File: src/rtl/cache_ctrl_pkg.sv
// Shared types and default widths for the cache sequencing controller and the LRU cache.
// The state enum is the controller's transaction sequence.
package cache_ctrl_pkg;

   localparam int unsigned CC_ADDR_WIDTH = 8;
   localparam int unsigned CC_DATA_WIDTH = 8;
   localparam int unsigned CC_CNT_WIDTH  = 16;

   typedef enum logic [2:0] {
      IDLE   = 3'd0,
      LOOKUP = 3'd1,
      CHECK  = 3'd2,
      MEM_RD = 3'd3,
      MEM_WR = 3'd4,
      FILL   = 3'd5,
      SETTLE = 3'd6,
      ACK    = 3'd7
   } state_e;

endpackage

File: src/rtl/sat_counter.sv
// Saturating up-counter with synchronous clear; clear takes priority over increment.
module sat_counter #(
   parameter int unsigned WIDTH = 16
) (
   input  logic             clk,
   input  logic             rst,
   input  logic             inc,
   input  logic             clr,
   output logic [WIDTH-1:0] q
);

   always_ff @(posedge clk or negedge rst) begin
      if (!rst) begin
         q <= '0;
      end else if (clr) begin
         q <= '0;
      end else if (inc && (q != {WIDTH{1'b1}})) begin
         q <= q + WIDTH'(1);
      end
   end

endmodule

File: src/rtl/cache_ctrl.sv
// Sequences core requests through cache lookup, memory fetch/write-through and cache fill,
// inserting the cache settle cycle after every hit or fill; keeps read hit/miss statistics.
module cache_ctrl
   import cache_ctrl_pkg::*;
#(
   parameter int unsigned ADDR_WIDTH = CC_ADDR_WIDTH,
   parameter int unsigned DATA_WIDTH = CC_DATA_WIDTH,
   parameter int unsigned CNT_WIDTH  = CC_CNT_WIDTH
) (
   input  logic                  clk,
   input  logic                  rst,
   input  logic                  cpu_req,
   input  logic                  cpu_we,
   input  logic [ADDR_WIDTH-1:0] cpu_addr,
   input  logic [DATA_WIDTH-1:0] cpu_wdata,
   output logic [DATA_WIDTH-1:0] cpu_rdata,
   output logic                  cpu_ack,
   output logic                  cache_en,
   output logic                  cache_we,
   output logic [ADDR_WIDTH-1:0] cache_addr,
   output logic [DATA_WIDTH-1:0] cache_wdata,
   input  logic [DATA_WIDTH-1:0] cache_rdata,
   input  logic                  cache_hit,
   output logic                  mem_req,
   output logic                  mem_we,
   output logic [ADDR_WIDTH-1:0] mem_addr,
   output logic [DATA_WIDTH-1:0] mem_wdata,
   input  logic [DATA_WIDTH-1:0] mem_rdata,
   input  logic                  mem_ack,
   input  logic                  cnt_clr,
   output logic [CNT_WIDTH-1:0]  hit_cnt,
   output logic [CNT_WIDTH-1:0]  miss_cnt
);

   state_e state;
   logic   hit_inc_c;
   logic   miss_inc_c;

   // Statistics only look at the lookup result, which is only meaningful in CHECK.
   assign hit_inc_c  = (state == CHECK) &&  cache_hit;
   assign miss_inc_c = (state == CHECK) && !cache_hit;

   // Outputs are registered with the state they belong to. cache_addr, mem_addr and
   // mem_wdata double as the latched request; cache_wdata doubles as the fill register.
   always_ff @(posedge clk or negedge rst) begin
      if (!rst) begin
         state       <= IDLE;
         cpu_rdata   <= '0;
         cpu_ack     <= 1'b0;
         cache_en    <= 1'b0;
         cache_we    <= 1'b0;
         cache_addr  <= '0;
         cache_wdata <= '0;
         mem_req     <= 1'b0;
         mem_we      <= 1'b0;
         mem_addr    <= '0;
         mem_wdata   <= '0;
      end else begin
         cpu_ack  <= 1'b0;
         cache_en <= 1'b0;
         cache_we <= 1'b0;
         case (state)
            IDLE: begin
               if (cpu_req) begin
                  cache_addr <= cpu_addr;
                  mem_addr   <= cpu_addr;
                  mem_wdata  <= cpu_wdata;
                  if (cpu_we) begin
                     state   <= MEM_WR;
                     mem_req <= 1'b1;
                     mem_we  <= 1'b1;
                  end else begin
                     state    <= LOOKUP;
                     cache_en <= 1'b1;
                  end
               end
            end
            LOOKUP: begin
               state <= CHECK;
            end
            CHECK: begin
               if (cache_hit) begin
                  cpu_rdata <= cache_rdata;
                  state     <= SETTLE;
               end else begin
                  state   <= MEM_RD;
                  mem_req <= 1'b1;
                  mem_we  <= 1'b0;
               end
            end
            MEM_RD: begin
               if (mem_ack) begin
                  cpu_rdata   <= mem_rdata;
                  cache_wdata <= mem_rdata;
                  mem_req     <= 1'b0;
                  cache_en    <= 1'b1;
                  cache_we    <= 1'b1;
                  state       <= FILL;
               end
            end
            MEM_WR: begin
               if (mem_ack) begin
                  cache_wdata <= mem_wdata;
                  mem_req     <= 1'b0;
                  mem_we      <= 1'b0;
                  cache_en    <= 1'b1;
                  cache_we    <= 1'b1;
                  state       <= FILL;
               end
            end
            FILL: begin
               state <= SETTLE;
            end
            SETTLE: begin
               cpu_ack <= 1'b1;
               state   <= ACK;
            end
            ACK: begin
               state <= IDLE;
            end
            default: begin
               state <= IDLE;
            end
         endcase
      end
   end

   sat_counter #(.WIDTH(CNT_WIDTH)) u_hit_cnt (
      .clk (clk),
      .rst (rst),
      .inc (hit_inc_c),
      .clr (cnt_clr),
      .q   (hit_cnt)
   );

   sat_counter #(.WIDTH(CNT_WIDTH)) u_miss_cnt (
      .clk (clk),
      .rst (rst),
      .inc (miss_inc_c),
      .clr (cnt_clr),
      .q   (miss_cnt)
   );

endmodule

File: config.mk
export PLATFORM = ihp-sg13g2
export DESIGN_NAME = cache_ctrl
export DESIGN_NICKNAME = d
export VERILOG_FILES = /design/src/rtl/cache_ctrl_pkg.sv /design/src/rtl/sat_counter.sv /design/src/rtl/cache_ctrl.sv
export SDC_FILE = /design/constraint.sdc
export NUM_CORES = 1
export LEC_CHECK = 0
export BUFFER_PORTS_ARGS = -buffer_cell sg13g2_buf_2
export CORE_ASPECT_RATIO = 0.7
export CORE_MARGIN = 24
export CORE_UTILIZATION = 46
export CTS_CLUSTER_DIAMETER = 150
export DETAILED_ROUTE_END_ITERATION = 16
export PLACE_DENSITY_LB_ADDON = 0.25
export SYNTH_ARGS = -nofsm -noshare
export SYNTH_HDL_FRONTEND = slang
export SYNTH_HIERARCHICAL = 1
export SYNTH_SLANG_ARGS = --single-unit
File: constraint.sdc
create_clock -name clk -period 1.66 [get_ports clk]
set_input_delay 0.083 -clock clk [delete_from_list [all_inputs] [get_ports clk]]
set_output_delay 0.083 -clock clk [all_outputs]
set_load 0.02 [all_outputs]
==> impl_metrics.yaml, run 1 <==
route:
  num_vias: 3238
  post_drt_via_cell_ratio: 6.007
  dr.pass1.iters: 4
  drc: 0
  wirelength_mm: 15.23
  drtAntennaViolNets: 0
  wl_per_cell_microns: 28.25
  drt_iter0_drc: 221
outcome:
  violations: "max-fanout violations"
  status: "complete, but fails checks"
cts:
  numCtsBuffers: 17
  insertion_delay_ps: 290
  cts_buffer_depth: 2
  cts_tree: "built"
  clk_pin_slew_worst_paths_ps: 30
  cts_setup_buffers: 0
  cts_resized: 0
  clock-sinks: 72
  cts-root-buf: "buf_8"
  cts-htree-levels: 4
die:
  die_h_microns: 146.6
  rows: 25
  die_x_microns: 188.8
  start_util_pct: 48.03
  coreArea_sq_um: 13290
  io_pins: 116
  die-area_sq_um: 27670
  nWellTaps: 0
logic_synthesis:
  yosysTopAreaCell: "dfrbpq_1"
  synth_area_leaders: "dfrbpq_1 55%, a21oi_1 5.7%, mux2_1 5.4%, nor3_1 3.8%, o21ai_1 3.0%"
  syn-instance-count: 364
  synth_top_area_share_pct: 55.26
  ys_seq_area_share_pct: 55.26
  syn_nets: 403
  yosys_warnings: 5
  ys_ff_latch: 72
  postSynthAreaPerCell_sq_um: 17.54
  synth_cell_types: 27
  syn_area_sq_um: 6383
sta:
  rsz0062_at_grt: "false"
  drv_slew: 0
  slew_headroom_pct: 83.81
  worstMarginPinSlew_ps: 405.9
  setup_violations: 0
  skew_ps: 5.021
  fmax_mhz: 656.4
  setup_ws_ps: 136.5
  tns_ps: 0
  finalCriticalPeriod_ps: 1523
  hold_viol_final: 0
  drv_fanout: 1
  fin_crit_sh_pct: 91.78
cells_and_area:
  drive_gt1_share_pct: 25.60
  area_growth_pct: 34.76
  antenna_cells: 0
  utilization_pct: 64.72
  finalNonFillerCells: 539
  nets: 572
pwr:
  leakagePower_nw: 351.2
  power_density_nw_per_um2: 791.9
  peakVddDrop_uv: 13900
global_route:
  grt_pass1_vias: 3350
  grt_max_degree: 17
  grt_pass1_wl_mm: 23.16
  track_usage_pct: 7.460
  grt.overflow.total: 0
  antenna_found_initial: 0
placement:
  gp_congestion: 0.5558
  post-place-ws_ps: 160.6
  placed_cells: 492
  hpwl_mm: 11.90
  io_buffers: 115
worst_setup_path:
  critPathMaxFanout: 6
  rrSetupSlack_ps: 140
  worstRegToRegCells: 6
  critical_path.endpoint: "u_miss_cnt/q[13]"
  arrival_ps: 1690
  start_kind: "flop"
  r2r-end: "u_miss_cnt/q[13]"
  path_class: "flop to flop"
  critPathCaptureType: "flop"
  cp.required_ps: 1830
  startpoint: "state[1]"
  rr_startpoint: "state[1]"
worst_hold_path:
  hold_path_class: "input pin to flop"
  hold_start: "mem_rdata[7]"
flow_run:
  cap_violations: 0
==> sequential cells by signal, indices dropped and copies added, names as in the netlist, 3 cells and up <==
| register | count |
|---|---|
| u_hit_cnt/q | 16 |
| state | 3 |
| mem_addr | 8 |
| cpu_rdata | 8 |
| cache_wdata | 8 |
| u_miss_cnt/q | 16 |
| mem_wdata | 8 |
==> stage by stage <==
step / total power [mW] / hold slack, ps / cell area [sq um]
after floorplan: 4.163 / 164.4 / 6394
after global placement: 4.732 / 269.7 / 7450
after detailed placement: 4.766 / 264.5 / 7450
after CTS: 6.855 / 0.2331 / 8602
after global routing: 7.120 / 2.300 / 8602
final: 6.812 / 19.27 / 8602
==> cells in the final DEF (no fill, tap or decap), types with 2 or more instances in the layout <==
cell	n
a21oi_1	40
mux2_1	19
nor2_1	25
buf_2	116
nor3_1	27
inv_1	40
nand2_1	22
nor4_2	4
and3_1	4
nand2b_1	2
nor2b_1	20
nand4_1	6
nand3_1	14
dfrbpq_1	72
or2_1	7
and4_1	8
and2_1	3
o21ai_1	21
buf_1	33
dlygate4sd3_1	22
buf_16	16
a221oi_1	12
==> cell usage after synthesis <==
| library cell | n |
|---|---|
| dfrbpq_1 | 72 |
| a21oi_1 | 40 |
| inv_1 | 32 |
| nor3_1 | 27 |
| nor2_1 | 25 |
| nand2_1 | 22 |
| o21ai_1 | 21 |
| nor2b_1 | 20 |
| mux2_1 | 19 |
| nand3_1 | 14 |
| buf_1 | 13 |
| a221oi_1 | 12 |
| and4_1 | 8 |
| or2_1 | 7 |
| nand4_1 | 6 |
| and3_1 | 4 |
| buf_8 | 4 |
| and2_1 | 3 |
| nor4_2 | 3 |
| buf_2 | 2 |
| buf_4 | 2 |
| nand2b_1 | 2 |
| nor4_1 | 2 |
| a21o_1 | 1 |
| a22oi_1 | 1 |
| nand2b_2 | 1 |
| nand3b_1 | 1 |
==> per-layer routing <==
metal | share of wire [%] | wire length [microns] | track usage, %
Metal2 | 53 | 8105 | 18.84
Metal3 | 44 | 6762 | 11.81
Metal4 | 2.1 | 320 | 0
Metal5 | 0.24 | 37 | 0
==> how the worst min path moves through the flow <==
| stage | end | slack [ps] | cells past startpoint |
|---|---|---|---|
| floorplan | cache_en | 160 | 1 |
| global placement | u_hit_cnt/q[2] | 270 | 2 |
| detailed placement | u_hit_cnt/q[2] | 260 | 2 |
| CTS | cache_wdata[7] | 0.2 | 3 |
| global route | cache_wdata[2] | 2 | 3 |
| finish | cache_wdata[7] | 20 | 3 |
==> kinds of logic after synthesis <==
family | Yosys count | synth area share [%]
flops | 72 | 55.26
buf+inv | 53 | 6.424
simple gates | 145 | 21.15
compound gates | 75 | 11.77
mux | 19 | 5.401
==> power by group <==
group	internal (mW)	total [mW]	switching (mW)
clock network	1.45	2.05	0.592
logic	0.650	1.55	0.901
registers	3.00	3.22	0.214
==> cell type report <==
type                    instances  area, sq um
flip-flops and latches         72         3527
clock inverters                 8        43.55
clock buffers                  17        749.3
multi-input cells             239         2457
inverters                      32        174.2
fillers                       691         4688
repair buffers                171         1651
==> critical path, cell delays in order (launching register included) <==
cell	delay, ps
dfrbpq_1	230
inv_1	110
nor4_2	150
nand3_1	230
nor4_2	310
and3_1	210
mux2_1	170
==> what timing repair did <==
item,in CTS,in global routing
hold endpoints to repair,23,0
setup endpoints to repair,0,0
hold buffers,22,0
Note: power is estimated with default switching activity, not from simulation.
==> run 2, diff against run 1 <==
Settings changed: SYNTH_HIERARCHICAL 1 to not set, TNS_END_PERCENT set to 1.
==> run 2 against run 1 <==
The run still ends with max-fanout violations unresolved. Synthesized cell count shrank 1.1%. Sequential share of layout area fell by 1.0 points. Die area up 3.2%. Non-clock buffer count shrank 7. Total power fell by 0.77%. Via count shrank 2.3%. Global-route usage down 0.31 points. Register-to-register slack gained 100 ps. Synthesized area up 4.5%. Clock-buffer cell count is the same. Wire length down 1.3%. Critical path depth stayed put. Largest cell class unchanged.
==> impl_metrics.yaml, run 2 <==
outcome:
  status: "complete, but fails checks"
  violations: "max-fanout violations"
sta:
  fmax_mhz: 703.4
  skew_ps: 6.204
  rsz0062_at_grt: "false"
  setup_ws_ps: 238.3
  finalCriticalPeriod_ps: 1422
  worstMarginPinSlew_ps: 422.4
  drv_slew: 0
  tns_ps: 0
  hold_viol_final: 0
  setup_violations: 0
  slew_headroom_pct: 83.15
  fin_crit_sh_pct: 85.65
  drv_fanout: 1
cts:
  numCtsBuffers: 17
  cts_setup_buffers: 0
  clk_pin_slew_worst_paths_ps: 30
  cts-htree-levels: 4
  cts_tree: "built"
  ctsHoldBuffers: 18
  clock-sinks: 72
  cts_resized: 0
  insertion_delay_ps: 290
  cts-root-buf: "buf_8"
  cts_buffer_depth: 2
route:
  drt_iter0_drc: 284
  wl_per_cell_microns: 28.56
  post_drt_via_cell_ratio: 6.013
  num_vias: 3163
  dr.pass1.iters: 4
  drc: 0
  drtAntennaViolNets: 0
  wirelength_mm: 15.02
worst_setup_path:
  rrSetupSlack_ps: 240
  worstRegToRegCells: 6
  path_class: "flop to flop"
  cp.required_ps: 1810
  critPathCaptureType: "flop"
  critPathMaxFanout: 8
  r2r-end: "u_hit_cnt.q[10]"
  rr_startpoint: "state[0]"
  arrival_ps: 1580
  start_kind: "flop"
logic_synthesis:
  synth_commonest_cells: "72 x dfrbpq_1, 54 x mux2_1, 28 x a21oi_1, 28 x nor2_1, 25 x inv_1"
  ys_ff_latch: 72
  postSynthAreaPerCell_sq_um: 18.53
  synth_area_leaders: "dfrbpq_1 53%, mux2_1 15%, a21oi_1 3.8%, nor2_1 3.0%, o21ai_1 2.3%"
  syn-instance-count: 360
  syn_nets: 399
  synth_top_area_share_pct: 52.88
  ys_seq_area_share_pct: 52.88
  syn_area_sq_um: 6670
  yosys_warnings: 1
  synth_cell_types: 29
  yosysTopAreaCell: "dfrbpq_1"
  ys_dominant_reg_cell: "dfrbpq_1"
  synth.most_common_cell: "dfrbpq_1"
die:
  die-area_sq_um: 28550
  die_x_microns: 191.9
  rows: 26
  die_h_microns: 148.7
  coreArea_sq_um: 14110
  io_pins: 116
  start_util_pct: 47.29
  nWellTaps: 0
pwr:
  power_density_nw_per_um2: 765.7
  peakVddDrop_uv: 6456
  power_mw: 6.759
  leakagePower_nw: 394.4
worst_hold_path:
  hold_path_class: "input pin to async pin"
cells_and_area:
  regArea_sq_um: 3527
  nets: 559
  finalNonFillerCells: 526
  multi_input_area_sq_um: 2807
  largestRegisters: "u_hit_cnt.q: 16 flops, u_miss_cnt.q: 16 flops"
  antenna_cells: 0
  area_growth_pct: 32.35
  fin_area_sq_um: 8827
  drive_gt1_share_pct: 26.62
  n_fill_cell: 715
  final_common_cell: "buf_2"
  final_cell_mix: "116 x buf_2, 72 x dfrbpq_1, 54 x mux2_1, 33 x inv_1, 30 x buf_1"
placement:
  dpl_cell_area_sq_um: 7740
  gp_congestion: 0.5245
  placed_cells: 483
  io_buffers: 115
  post-place-ws_ps: 291.3
  hpwl_mm: 11.58
global_route:
  grt_pass1_wl_mm: 22.95
  grt_pass1_vias: 3370
  grt.overflow.total: 0
  grt_max_degree: 17
  antenna_found_initial: 0
  track_usage_pct: 7.149
flow_run:
  cap_violations: 0
-- run 2: metal layers --
metal   routed length (microns)  vias up  GRT usage [%]
Metal1                        -     1654              -
Metal5                        0        -              0
Metal3                     6501       40          11.34
Metal4                      213        0              0
Metal2                     8309     1469          18.03
-- run 2: logic make-up (layout without fill, tap and decap cells) --
kind of cell | after synthesis | after routing | share of synthesized area, %
simple gates | 130 | 130 | 19.02
buf+inv | 48 | 214 | 5.033
flops | 72 | 72 | 52.88
compound gates | 56 | 56 | 8.378
mux | 54 | 54 | 14.69
-- run 2: final cells by class --
class / count / share of cell area [%]
clock buffers: 17 / 8.489
repair buffers: 164 / 17.72
inverters: 25 / 1.542
flip-flops and latches: 72 / 39.96
clock inverters: 8 / 0.4933
multi-input cells: 240 / 31.80
-- run 2: metrics by stage --
stage / hold WS, ps / util [%]
after floorplan: 165.6 / -
after global placement: 260.5 / 54.88
after detailed placement: 267.3 / 54.88
after CTS: 27.14 / 62.58
after global routing: 38.86 / 62.58
final: 41.19 / 62.58
-- run 2: worst max-delay path by stage --
| stage | start | end | slack, ps |
|---|---|---|---|
| 3_3_place_gp | state[0] | u_hit_cnt.q[10] | 320 |
| 5_1_grt | state[0] | u_hit_cnt.q[10] | 110 |
| 3_5_place_dp | state[0] | u_hit_cnt.q[10] | 290 |
| 2_1_floorplan | u_hit_cnt.q[4] | u_hit_cnt.q[9] | 470 |
| 6_report | state[0] | u_hit_cnt.q[10] | 240 |
| 4_1_cts | state[0] | u_hit_cnt.q[10] | 260 |
-- run 2: where the power goes --
group	switching, mW	internal [mW]
clock network	0.603	1.45
registers	0.183	2.99
logic	0.796	0.734
-- run 2: worst max-delay path, cell delays in order, from the launching register on --
cell and delay (ps):
dfrbpq_1 200, buf_2 130, nand2b_1 160, buf_1 160, nor4_1 400, a21oi_1 150, nor3_1 100
==> run 3, diff against run 2 <==
Settings changed: RECOVER_POWER set to 50, TNS_END_PERCENT 1 to 10.
==> run 3 against run 2 <==
Clock skew about the same. Combinational power down 5%. The flow still finishes with violations (max-fanout violations). Clock power about the same. Clock-buffer cell count unchanged. Setup slack better by 21 ps. Global-route usage unchanged. Wire length down 0.21%. Sequential power about the same. Non-clock buffer count unchanged. Critical endpoint unchanged. Sequential share of layout area up 0.32 points. Maximum frequency up 1.5%.
==> impl_metrics.yaml, run 3 (same netlist as run 2, synthesis figures left out) <==
cells_and_area:
  final_common_cell: "buf_2"
  n_fill_cell: 730
  fin_area_sq_um: 8756
  area_growth_pct: 31.28
  utilization_pct: 62.08
  largestRegisters: "u_hit_cnt.q: 16 flops, u_miss_cnt.q: 16 flops"
  nets: 559
  final_cell_mix: "77 x buf_2, 72 x dfrbpq_1, 69 x buf_1, 54 x mux2_1, 33 x inv_1"
  antenna_cells: 0
  drive_gt1_share_pct: 19.20
worst_setup_path:
  critical_path.cell_chain: "buf_2, nand2b_1, buf_1, nor4_1, a21oi_1, nor3_1"
  critPathMaxFanout: 8
  start_kind: "flop"
  max_stage_delay_ps: 380
  cp_slowest_cell: "nor4_1"
  cp_num_buf_inv: 2
  arrival_ps: 1550
  crit_family: "simple AND/OR/NAND/NOR gates"
  critPathCaptureType: "flop"
  path_class: "flop to flop"
  cp.required_ps: 1810
sta:
  fin_crit_sh_pct: 84.35
  slew_headroom_pct: 84.04
  worstMarginPinSlew_ps: 400.2
  skew_ps: 6.351
  setup_violations: 0
  drv_fanout: 1
  tns_ps: 0
  rsz0062_at_grt: "false"
  drv_slew: 0
  hold_viol_final: 0
  fmax_mhz: 714.1
  finalCriticalPeriod_ps: 1400
route:
  post_drt_via_cell_ratio: 6.074
  dr_wl_metal4_microns: 256
  dr_wl_metal3_mm: 6.524
  dr.pass1.iters: 4
  wl_metal2_mm: 8.212
  drc: 0
  wl_per_cell_microns: 28.50
  num_vias: 3195
  drt_iter0_drc: 245
  wirelength_mm: 14.99
  drtAntennaViolNets: 0
  top_layer_used: "Metal4"
global_route:
  grt_max_degree: 17
  track_usage_pct: 7.149
  grt.overflow.total: 0
  grt_pass1_wl_mm: 22.95
  antenna_found_initial: 0
  grt_pass1_vias: 3370
pwr:
  power_density_nw_per_um2: 761.7
  power_mw: 6.670
  leakagePower_nw: 393.4
  peakVddDrop_uv: 6837
die:
  rows: 26
  io_pins: 116
  nWellTaps: 0
  die-area_sq_um: 28550
  die_x_microns: 191.9
  start_util_pct: 47.29
  die_h_microns: 148.7
  coreArea_sq_um: 14110
placement:
  dpl_cell_area_sq_um: 7740
  io_buffers: 115
  gp_congestion: 0.5245
  hpwl_mm: 11.58
flow_run:
  cap_violations: 0
cts:
  cts_tree: "built"
  cts-htree-levels: 4
  insertion_delay_ps: 290
  cts_setup_buffers: 0
  ctsHoldBuffers: 18
  clk_pin_slew_worst_paths_ps: 30
  clock-sinks: 72
  cts_buffer_depth: 2
  cts-root-buf: "buf_8"
  cts_resized: 0
  numCtsBuffers: 17
outcome:
  violations: "max-fanout violations"
  status: "complete, but fails checks"
worst_hold_path:
  hold_path_class: "input pin to flop"
run 3: metal layers:
layer | global-route usage, % | vias to the layer above
Metal5 | 0 | -
Metal1 | - | 1655
Metal2 | 18.03 | 1496
Metal4 | 0 | 0
Metal3 | 11.34 | 44
run 3: worst register-to-register path, delay by kind of cell (launching register included):
kind                   cells  stage delay, ps
and+or+nand+nor            3             640
buffers and inverters      2             290
DFF                        1             200
AOI/OAI and AO/OA          1             140
run 3: power by group:
part	internal, mW	switching [mW]	total (mW)
combinational	0.656	0.790	1.45
clock	1.45	0.604	2.06
sequential	2.99	0.176	3.17
run 3: layout make-up:
cell class	count	area (sq um)	area share (%)
multi-input cells	240	2807	32.06
repair buffers	164	1493	17.05
clock inverters	8	43.55	0.4973
clock buffers	17	749.3	8.558
flip-flops and latches	72	3527	40.28
inverters	25	136.1	1.554
run 3: metrics by stage:
stage / setup WS [ps] / instances / hold WS (ps)
final: 259.7 / 526 / 42.75
after global routing: 105.1 / 526 / 55.82
after CTS: 260.8 / 526 / 27.14
after detailed placement: 291.3 / 483 / 267.3
after global placement: 317.7 / 483 / 260.5
after floorplan: 468.7 / 360 / 165.6
run 3: path summary, 6_finish.rpt:
kind | end | cells after the start | start | slack, ps
max in group asynchronous | mem_we | 3 | rst | 990
min in group asynchronous | cache_wdata[6] | 1 | rst | 130
min reg2reg | mem_we | 2 | mem_we | 300
max | u_hit_cnt.q[10] | 6 | state[0] | 260
max reg2reg | u_hit_cnt.q[10] | 6 | state[0] | 260
min | state[2] | 3 | cpu_req | 40
